**src/rtl/hilo_muldiv_ctrl.sv**
```systemverilog
// rtl/hilo_muldiv_ctrl.sv - HI/LO owner and multi-cycle MULT/DIV sequencer
//
// Ports:
//   clk, rst               rising-edge clock, synchronous active-high reset
//   start, op              mul/div issue from decode (op: 11..14)
//   rs_val, rt_val         issue operands
//   mfhi, mflo, rd_data    HI/LO reads (combinational)
//   mthi, mtlo, wr_data    HI/LO writes
//   stall, busy            pipeline hold / operation in flight
//   illegal_op, div_zero   one-cycle status pulses
//   alu_opcode/s1/s2       drive to the shared ALU
//   alu_result, alu_hi     ALU low word/quotient and high word/remainder
//   hi, lo                 architectural HI/LO registers
module hilo_muldiv_ctrl #(
    parameter int data_width  = 32,
    parameter int MULT_CYCLES = 4,
    parameter int DIV_CYCLES  = 32
) (
    input  logic                  clk,
    input  logic                  rst,
    input  logic                  start,
    input  logic [4:0]            op,
    input  logic [data_width-1:0] rs_val,
    input  logic [data_width-1:0] rt_val,
    input  logic                  mfhi,
    input  logic                  mflo,
    input  logic                  mthi,
    input  logic                  mtlo,
    input  logic [data_width-1:0] wr_data,
    output logic [data_width-1:0] rd_data,
    output logic                  stall,
    output logic                  busy,
    output logic                  illegal_op,
    output logic                  div_zero,
    output logic [4:0]            alu_opcode,
    output logic [data_width-1:0] alu_s1,
    output logic [data_width-1:0] alu_s2,
    input  logic [data_width-1:0] alu_result,
    input  logic [data_width-1:0] alu_hi,
    output logic [data_width-1:0] hi,
    output logic [data_width-1:0] lo
);

    localparam logic [4:0] OP_MULT  = 5'd11;
    localparam logic [4:0] OP_DIV   = 5'd13;
    localparam logic [4:0] OP_DIVU  = 5'd14;

    localparam int MAX_CYCLES = (MULT_CYCLES > DIV_CYCLES) ? MULT_CYCLES : DIV_CYCLES;
    localparam int CNT_W      = $clog2(MAX_CYCLES + 1);

    localparam logic [CNT_W-1:0] MULT_LOAD = CNT_W'(MULT_CYCLES - 1);
    localparam logic [CNT_W-1:0] DIV_LOAD  = CNT_W'(DIV_CYCLES - 1);

    typedef enum logic {
        IDLE = 1'b0,
        BUSY = 1'b1
    } state_t;

    state_t           state;
    state_t           state_next;
    logic [CNT_W-1:0] counter;
    logic             op_legal;
    logic             op_is_div;
    logic             accept;
    logic             done;
    logic             latched_div_zero;
    logic             any_req;

    always_comb begin
        state_next       = state;
        op_legal         = (op >= OP_MULT) && (op <= OP_DIVU);
        op_is_div        = (op == OP_DIV) || (op == OP_DIVU);
        accept           = 1'b0;
        done             = 1'b0;
        // The divide-by-zero decision uses the latched operands, not the live inputs.
        latched_div_zero = ((alu_opcode == OP_DIV) || (alu_opcode == OP_DIVU)) &&
                           (alu_s2 == '0);
        any_req          = start | mfhi | mflo | mthi | mtlo;
        busy             = 1'b0;
        stall            = 1'b0;
        rd_data          = '0;

        case (state)
            IDLE: begin
                if (start && op_legal) begin
                    accept     = 1'b1;
                    state_next = BUSY;
                end
            end
            BUSY: begin
                busy = 1'b1;
                if (counter == '0) begin
                    done       = 1'b1;
                    state_next = IDLE;
                end
            end
            default: state_next = IDLE;
        endcase

        stall = busy & any_req;

        // A stalled read returns nothing; the pipeline re-presents it later.
        if (!stall) begin
            if (mfhi) begin
                rd_data = hi;
            end else if (mflo) begin
                rd_data = lo;
            end
        end
    end

    always_ff @(posedge clk) begin
        if (rst) begin
            state      <= IDLE;
            counter    <= '0;
            hi         <= '0;
            lo         <= '0;
            alu_opcode <= 5'd0;
            alu_s1     <= '0;
            alu_s2     <= '0;
            illegal_op <= 1'b0;
            div_zero   <= 1'b0;
        end else begin
            state      <= state_next;
            illegal_op <= (state == IDLE) && start && !op_legal;
            div_zero   <= done && latched_div_zero;

            case (state)
                IDLE: begin
                    // Register writes land even when an op is accepted on the same
                    // edge; the op's result overwrites them later (program order).
                    if (mthi) begin
                        hi <= wr_data;
                    end
                    if (mtlo) begin
                        lo <= wr_data;
                    end
                    if (accept) begin
                        alu_opcode <= op;
                        alu_s1     <= rs_val;
                        alu_s2     <= rt_val;
                        counter    <= op_is_div ? DIV_LOAD : MULT_LOAD;
                    end
                end
                BUSY: begin
                    if (done) begin
                        counter <= '0;
                        if (!latched_div_zero) begin
                            hi <= alu_hi;
                            lo <= alu_result;
                        end
                    end else begin
                        counter <= counter - CNT_W'(1);
                    end
                end
                default: counter <= '0;
            endcase
        end
    end

endmodule

```
**config.mk**
```make
export PLATFORM = asap7
export DESIGN_NAME = hilo_muldiv_ctrl
export DESIGN_NICKNAME = d
export VERILOG_FILES = /design/src/rtl/hilo_muldiv_ctrl.sv
export SDC_FILE = /design/constraint.sdc
export NUM_CORES = 1
export LEC_CHECK = 0
export BUFFER_PORTS_ARGS = -buffer_cell BUFx4_ASAP7_75t_R
export CORE_MARGIN = 1
export CORE_UTILIZATION = 52
export CORNER = TC
export CTS_BUF_LIST = BUFx4_ASAP7_75t_R BUFx8_ASAP7_75t_R BUFx16f_ASAP7_75t_R
export DETAILED_ROUTE_END_ITERATION = 8
export PLACE_DENSITY = 0.8
export SLEW_MARGIN = 0
export SYNTH_ARGS = -nofsm -noshare
export SYNTH_HDL_FRONTEND = slang
export SYNTH_SLANG_ARGS = --single-unit
```
**constraint.sdc**
```tcl
# times in ps, capacitances in fF
create_clock -name clk -period 340 [get_ports clk]
set_input_delay 17 -clock clk [delete_from_list [all_inputs] [get_ports clk]]
set_output_delay 17 -clock clk [all_outputs]
set_load 1 [all_outputs]
```
==> results of run 1 <==
routing by layer:
metal | global-route usage, % | wire length, um
M2 | 32.5 | 1290
M3 | 30.9 | 2020
M4 | 6.41 | 633
M5 | 4.41 | 179
M6 | 0 | 0
M7 | 0 | 0
flip-flops by register name (all words and copies together) (netlist names):
name and cells:
div_zero 1, alu_opcode 5, lo 32, counter 6
illegal_op 1, alu_s2 32, hi 32, state 1
alu_s1 32
per-stage QoR:
step	setup slack (ps)	std cells	hold WS (ps)
detailed placement	27.5	1376	54.8
global placement	31.8	1376	54.1
finish	9.49	1794	4.36
global route	3.43	1794	0.315
CTS	2.05	1697	-11.3
floorplan	73.2	989	36.4
worst max path at each step:
stage / start / endpoint / slack [ps] / cells past startpoint
floorplan: alu_s2[2]$_SDFFE_PP0P_ / lo[11]$_SDFFE_PP0P_ / 73 / 7
global placement: alu_s2[2]$_SDFFE_PP0P_ / hi[3]$_SDFFE_PP0P_ / 32 / 6
detailed placement: alu_s2[1]$_SDFFE_PP0P_ / hi[3]$_SDFFE_PP0P_ / 28 / 6
CTS: state$_SDFF_PP0_ / rd_data[29] / 2 / 4
global route: state$_SDFF_PP0_ / rd_data[24] / 3 / 4
finish: state$_SDFF_PP0_ / rd_data[26] / 9 / 4
logic make-up (layout without fill, tap and decap cells):
| group | after synthesis | after routing | synth area share [%] |
|---|---|---|---|
| and+or+nand+nor | 296 | 296 | 22.8 |
| AOI/OAI and AO/OA | 315 | 318 | 29.8 |
| DFF | 142 | 142 | 35.2 |
| xor gates and xnor gates | 2 | 2 | 0.297 |
| buffers and inverters | 234 | 926 | 12.0 |
cell type report:
type                       count  share of cell area, %
timing repair buffer         746                   35.3
multi-input combinational    616                   33.3
sequential                   142                   22.0
inverter                     148                   3.47
clock buffer                  21                   3.31
tap                          110                   1.71
clock inverter                11                  0.923
critical path: stages (launching register included):
cell and delay [ps]:
DFFHQNx2 76, BUFx16f 32, OA21x2 28, OA211x2 48, BUFx4f 20
power groups by stage:
stage	clock network (mW)	logic (mW)	registers [mW]
final	0.670	0.402	0.566
after floorplan	0	0.182	0.575
after CTS	0.665	0.372	0.565
after global routing	0.685	0.416	0.566
after detailed placement	0	0.315	0.579
after global placement	0	0.313	0.579
synth_stat cells:
library cell | instances | area share (%)
NAND2x1 | 197 | 15
AOI21x1 | 68 | 6.7
BUFx3 | 25 | 1.9
AND4x1 | 5 | 0.43
AND3x2 | 1 | 0.087
XNOR2x1 | 1 | 0.15
BUFx4f | 3 | 0.30
OR4x1 | 2 | 0.17
NAND3x1 | 2 | 0.27
OA21x2 | 5 | 0.43
OR5x1 | 1 | 0.099
AND3x1 | 5 | 0.37
AND2x4 | 1 | 0.12
BUFx6f | 6 | 0.74
NAND2x2 | 1 | 0.12
OAI21x1 | 2 | 0.20
AND2x2 | 4 | 0.30
AO21x2 | 25 | 2.2
AO21x1 | 48 | 3.6
AOI211x1 | 3 | 0.45
NOR2x1 | 68 | 5.1
OA211x2 | 164 | 16
OR3x1 | 2 | 0.15
AND5x1 | 5 | 0.50
DFFHQNx1 | 142 | 35
INVx3 | 1 | 0.062
BUFx2 | 50 | 3.1
INVx1 | 147 | 5.5
BUFx12f | 2 | 0.45
AND5x2 | 2 | 0.50
XOR2x1 | 1 | 0.15
repair_timing:
item	CTS	global route
setup endpoints to repair	32	23
pin swaps	0	8
endpoints found under the hold margin	138	63
cloned	4	2
setup buffers	1	5
hold buffers	284	90
resized for setup	4	8
==> impl_metrics.json, run 1 <==
{
  "clockPowerShare_pct": 40.9,
  "min_from": "rs_val[11]",
  "ir_drop_v": 0.00492,
  "cap_violations": 0,
  "yosysUniqueCellTypes": 31,
  "final_common_cell": "BUFx2",
  "status": "finished, final reports clean",
  "power.switching_mw": 0.449,
  "setup_violations": 0,
  "final_core_util_pct": 84.3,
  "fp.dieArea_um2": 291,
  "p_int_mw": 1.19,
  "drtIter0Drc": 354,
  "p_leak_nw": 196,
  "synthCells": 989,
  "grt_pass1_wl_mm": 5.62,
  "multi_input_area_um2": 62.6,
  "clkLatencyLatePin_ps": 107,
  "die_w_um": 17.0,
  "r2r_cells": 6,
  "drt_wl_total_mm": 4.12,
  "numCtsBuffers": 17,
  "hold_class": "in2reg",
  "areaGrowthSynthToFinish_pct": 59.6,
  "yosys_warnings": 1,
  "clk_pin_slew_ps": 17,
  "viasPerCell": 6.90,
  "startpoint_type": "register",
  "layout_common_cells": "BUFx2 (374), BUFx4 (332), NAND2x1 (197)",
  "dpl-instance-area_um2": 151,
  "cts_sinks": 142,
  "wire_per_inst_um": 2.30,
  "io_pins": 341,
  "hold_viol": 0,
  "cts_tree": "done",
  "timing.fmax_mhz": 3030,
  "final-seq-area_um2": 41.4,
  "min_to": "alu_s1[11]$_SDFFE_PP0P_",
  "syn_area_per_cell_um2": 0.119,
  "arrival_ps": 314,
  "diodes": 0,
  "slew_headroom_pct": 60.6,
  "r2r_end": "alu_s1[0]$_SDFFE_PP0P_",
  "clock_path_buffers": 2,
  "synth_seq_area_share_pct": 35.2,
  "grt_setup_unrepaired": "false",
  "grt_use_total_pct": 15.2,
  "tns_ps": 0,
  "row_count": 55,
  "place_hpwl_mm": 2.21,
  "dr.pass1.iters": 5,
  "root_buffer": "BUFx4",
  "p_seq_share_pct": 34.5,
  "die_y_um": 17.0,
  "critPathKind": "reg2out",
  "grt-ovfl-total": 0,
  "final.min_clock_period_ps": 331,
  "fin_nets": 1843,
  "portBuffers": 340,
  "synth_area_um2": 118,
  "fill_cells": 870,
  "total_power_mw": 1.64,
  "ff2ff_setup_slack_ps": 14,
  "htreeDepth": 4,
  "first_global_vias": 11009,
  "swShare_pct": 27.4,
  "drc": 0,
  "end_kind": "primary output",
  "reg2reg_from": "state$_SDFF_PP0_",
  "start_util_pct": 52.8,
  "ys_seq_elements": 142,
  "final_antenna_net_count": 0,
  "clock_skew_ps": 8.37,
  "tightest_slew_ps": 126,
  "vias": 12379,
  "required_ps": 323,
  "combPwrFrac_pct": 24.5,
  "final_area_um2": 188,
  "worst-path-max-fanout": 8,
  "slew_violations": 0,
  "whs_path_depth": 5,
  "synth_fp_nets": 1161,
  "coreArea_um2": 223,
  "layout_worst_path_cycle_share_pct": 97.2,
  "grt_max_degree": 76,
  "place_congestion": 0.583,
  "pwr_density_cell_nw_per_um2": 8710,
  "drive_gt1_share_pct": 58.6
}
(Power assumes the default switching activity.)
==> inputs of run 2 (changes only) <==
CORE_UTILIZATION = 55   (was 52)
PLACE_DENSITY = 0.84   (was 0.8)
clock period = 400 ps   (was 340 ps; I/O delays follow)
==> run 2 against run 1 <==
  * Cell area fell by 2.3%
  * Power fell by 16%
  * Highest routed layer is now M6
  * Non-clock buffer count fell by 38
  * Global-route usage rose by 0.95 points
  * Critical path depth fell by 1
  * Largest power group unchanged
  * Sequential power fell by 15%
  * Sequential cell count did not move
  * Critical endpoint is now rd_data[28]
==> impl_metrics.json, run 2 (same netlist as run 1, synthesis figures left out) <==
{
  "path_buf_inv": 1,
  "r2r_cells": 6,
  "fp.dieArea_um2": 277,
  "slew_violations": 0,
  "min_from": "rs_val[23]",
  "critPathTopFamily": "compound AO/OA/AOI/OAI gates",
  "end_kind": "primary output",
  "layout_common_cells": "BUFx2 (347), BUFx4 (340), NAND2x1 (197)",
  "cp_num_cells": 3,
  "place_congestion": 0.592,
  "cts_tree": "done",
  "grt_max_degree": 74,
  "required_ps": 380,
  "areaGrowthSynthToFinish_pct": 56.0,
  "place_ws_ps": 67.3,
  "setup_violations": 0,
  "combPwrFrac_pct": 24.3,
  "fin_nets": 1802,
  "path_cells": "OA21x2, OA211x2, BUFx4",
  "multi_input_area_um2": 62.3,
  "row_count": 53,
  "numCtsBuffers": 17,
  "p_leak_nw": 189,
  "diodes": 0,
  "timing.fmax_mhz": 2590,
  "clkLatencyLatePin_ps": 108,
  "io_pins": 341,
  "r2r_end": "alu_s1[6]$_SDFFE_PP0P_",
  "power.switching_mw": 0.387,
  "layout_worst_path_cycle_share_pct": 96.5,
  "reg2reg_from": "state$_SDFF_PP0_",
  "final.min_clock_period_ps": 386,
  "slowest_stage": "DFFHQNx2",
  "clock_skew_ps": 8.19,
  "dr.pass1.iters": 4,
  "clock_path_buffers": 2,
  "drtIter0Drc": 378,
  "tightest_slew_ps": 220,
  "grt_use_total_pct": 16.1,
  "cts_sinks": 142,
  "cts_setup_buffers": 0,
  "final_area_um2": 184,
  "start_util_pct": 56.4,
  "portBuffers": 340,
  "fill_cells": 723,
  "ff2ff_setup_slack_ps": 25,
  "grt_setup_unrepaired": "false",
  "final-seq-area_um2": 41.4,
  "tns_ps": 0,
  "p_int_mw": 0.985,
  "die_w_um": 16.6,
  "slew_headroom_pct": 31.3,
  "cap_violations": 0,
  "pwr_density_cell_nw_per_um2": 7470,
  "startpoint_type": "register",
  "crit_end": "rd_data[28]",
  "dr_wl_m3_mm": 2.01,
  "final_antenna_net_count": 0,
  "final_common_cell": "BUFx2",
  "hold_class": "in2reg",
  "first_global_vias": 11185,
  "dpl-instance-area_um2": 150,
  "swShare_pct": 28.2,
  "hold_viol": 0,
  "stdcell_count": 1749,
  "clk_pin_slew_ps": 17,
  "place_inst": 1370,
  "crit_path_start": "state$_SDFF_PP0_",
  "slowest_delay_ps": 91,
  "vias": 12389,
  "grt-ovfl-total": 0,
  "drive_gt1_share_pct": 57.6,
  "die_y_um": 16.6,
  "htreeDepth": 4,
  "critPathKind": "reg2out",
  "worst-path-max-fanout": 32,
  "wire_per_inst_um": 2.36,
  "viasPerCell": 7.08,
  "wl_m4_um": 624,
  "clockPowerShare_pct": 40.6,
  "grt_pass1_wl_mm": 5.80,
  "m2Wirelength_mm": 1.28,
  "total_power_mw": 1.37,
  "status": "finished, final reports clean",
  "worst_slack_ps": 14.1,
  "coreArea_um2": 209,
  "ir_drop_v": 0.00404,
  "drc": 0,
  "p_seq_share_pct": 35.1,
  "place_hpwl_mm": 2.22,
  "drt_wl_total_mm": 4.12,
  "root_buffer": "BUFx4",
  "arrival_ps": 366
}
## run 2: cell count changes in the layout (fill, tap and decap cells not counted), sizes merged
| cell | change |
|---|---|
| BUF | -40 |
| OA21 | -3 |
| CKINVDC | +1 |
| INV | +1 |
## run 2: power groups by stage
stage,Clock (mW),Combinational (mW),Sequential [mW]
global route,0.570,0.344,0.482
detailed placement,0,0.266,0.492
finish,0.558,0.333,0.482
CTS,0.554,0.311,0.480
floorplan,0,0.155,0.489
global placement,0,0.264,0.492
## run 2: worst reg2reg max path, stage by stage (launching register included)
cell,delay (ps)
DFFHQNx2,89
INVx3,26
OR5x1,91
BUFx6f,56
NAND2x1,47
OA211x2,33
BUFx2,20
## run 2: final cells by class
class                      instances  area share (%)
timing repair buffer             708            34.0
multi-input combinational        613            33.9
sequential                       142            22.5
inverter                         148            3.55
clock buffer                      19            3.12
tap                              106            1.68
clock inverter                    13            1.25
## run 2: metrics by stage
stage / util (%) / hold WS [ps]
global placement: 72.1 / 53.6
finish: 88.1 / 4.02
floorplan: - / 39.4
detailed placement: 72.1 / 53.8
global route: 88.1 / 0.533
CTS: 85.8 / -19.0
## run 2: per-layer routing
layer	vias to the layer above	global-route usage, %	part of all wire (%)
M4	234	8.17	15
M7	-	0	0
M5	4	5.66	4.8
M1	4553	-	-
M2	6369	33.7	31
M3	1229	31.7	49
M6	0	0	0.049
## run 2: timing repair
| action | CTS | global route |
|---|---|---|
| endpoints found under the setup margin | 1 | 1 |
| hold endpoints to repair | 139 | 35 |
| resized for setup | 1 | 1 |
| hold buffers | 281 | 66 |
## run 2: worst min path at each step
stage,end,depth (start not counted)
2_1_floorplan,alu_opcode[0]$_SDFFE_PP0P_,1
3_3_place_gp,alu_opcode[3]$_SDFFE_PP0P_,1
3_5_place_dp,alu_opcode[3]$_SDFFE_PP0P_,1
4_1_cts,illegal_op$_SDFF_PP0_,4
5_1_grt,alu_s1[23]$_SDFFE_PP0P_,5
6_report,alu_s1[23]$_SDFFE_PP0P_,5
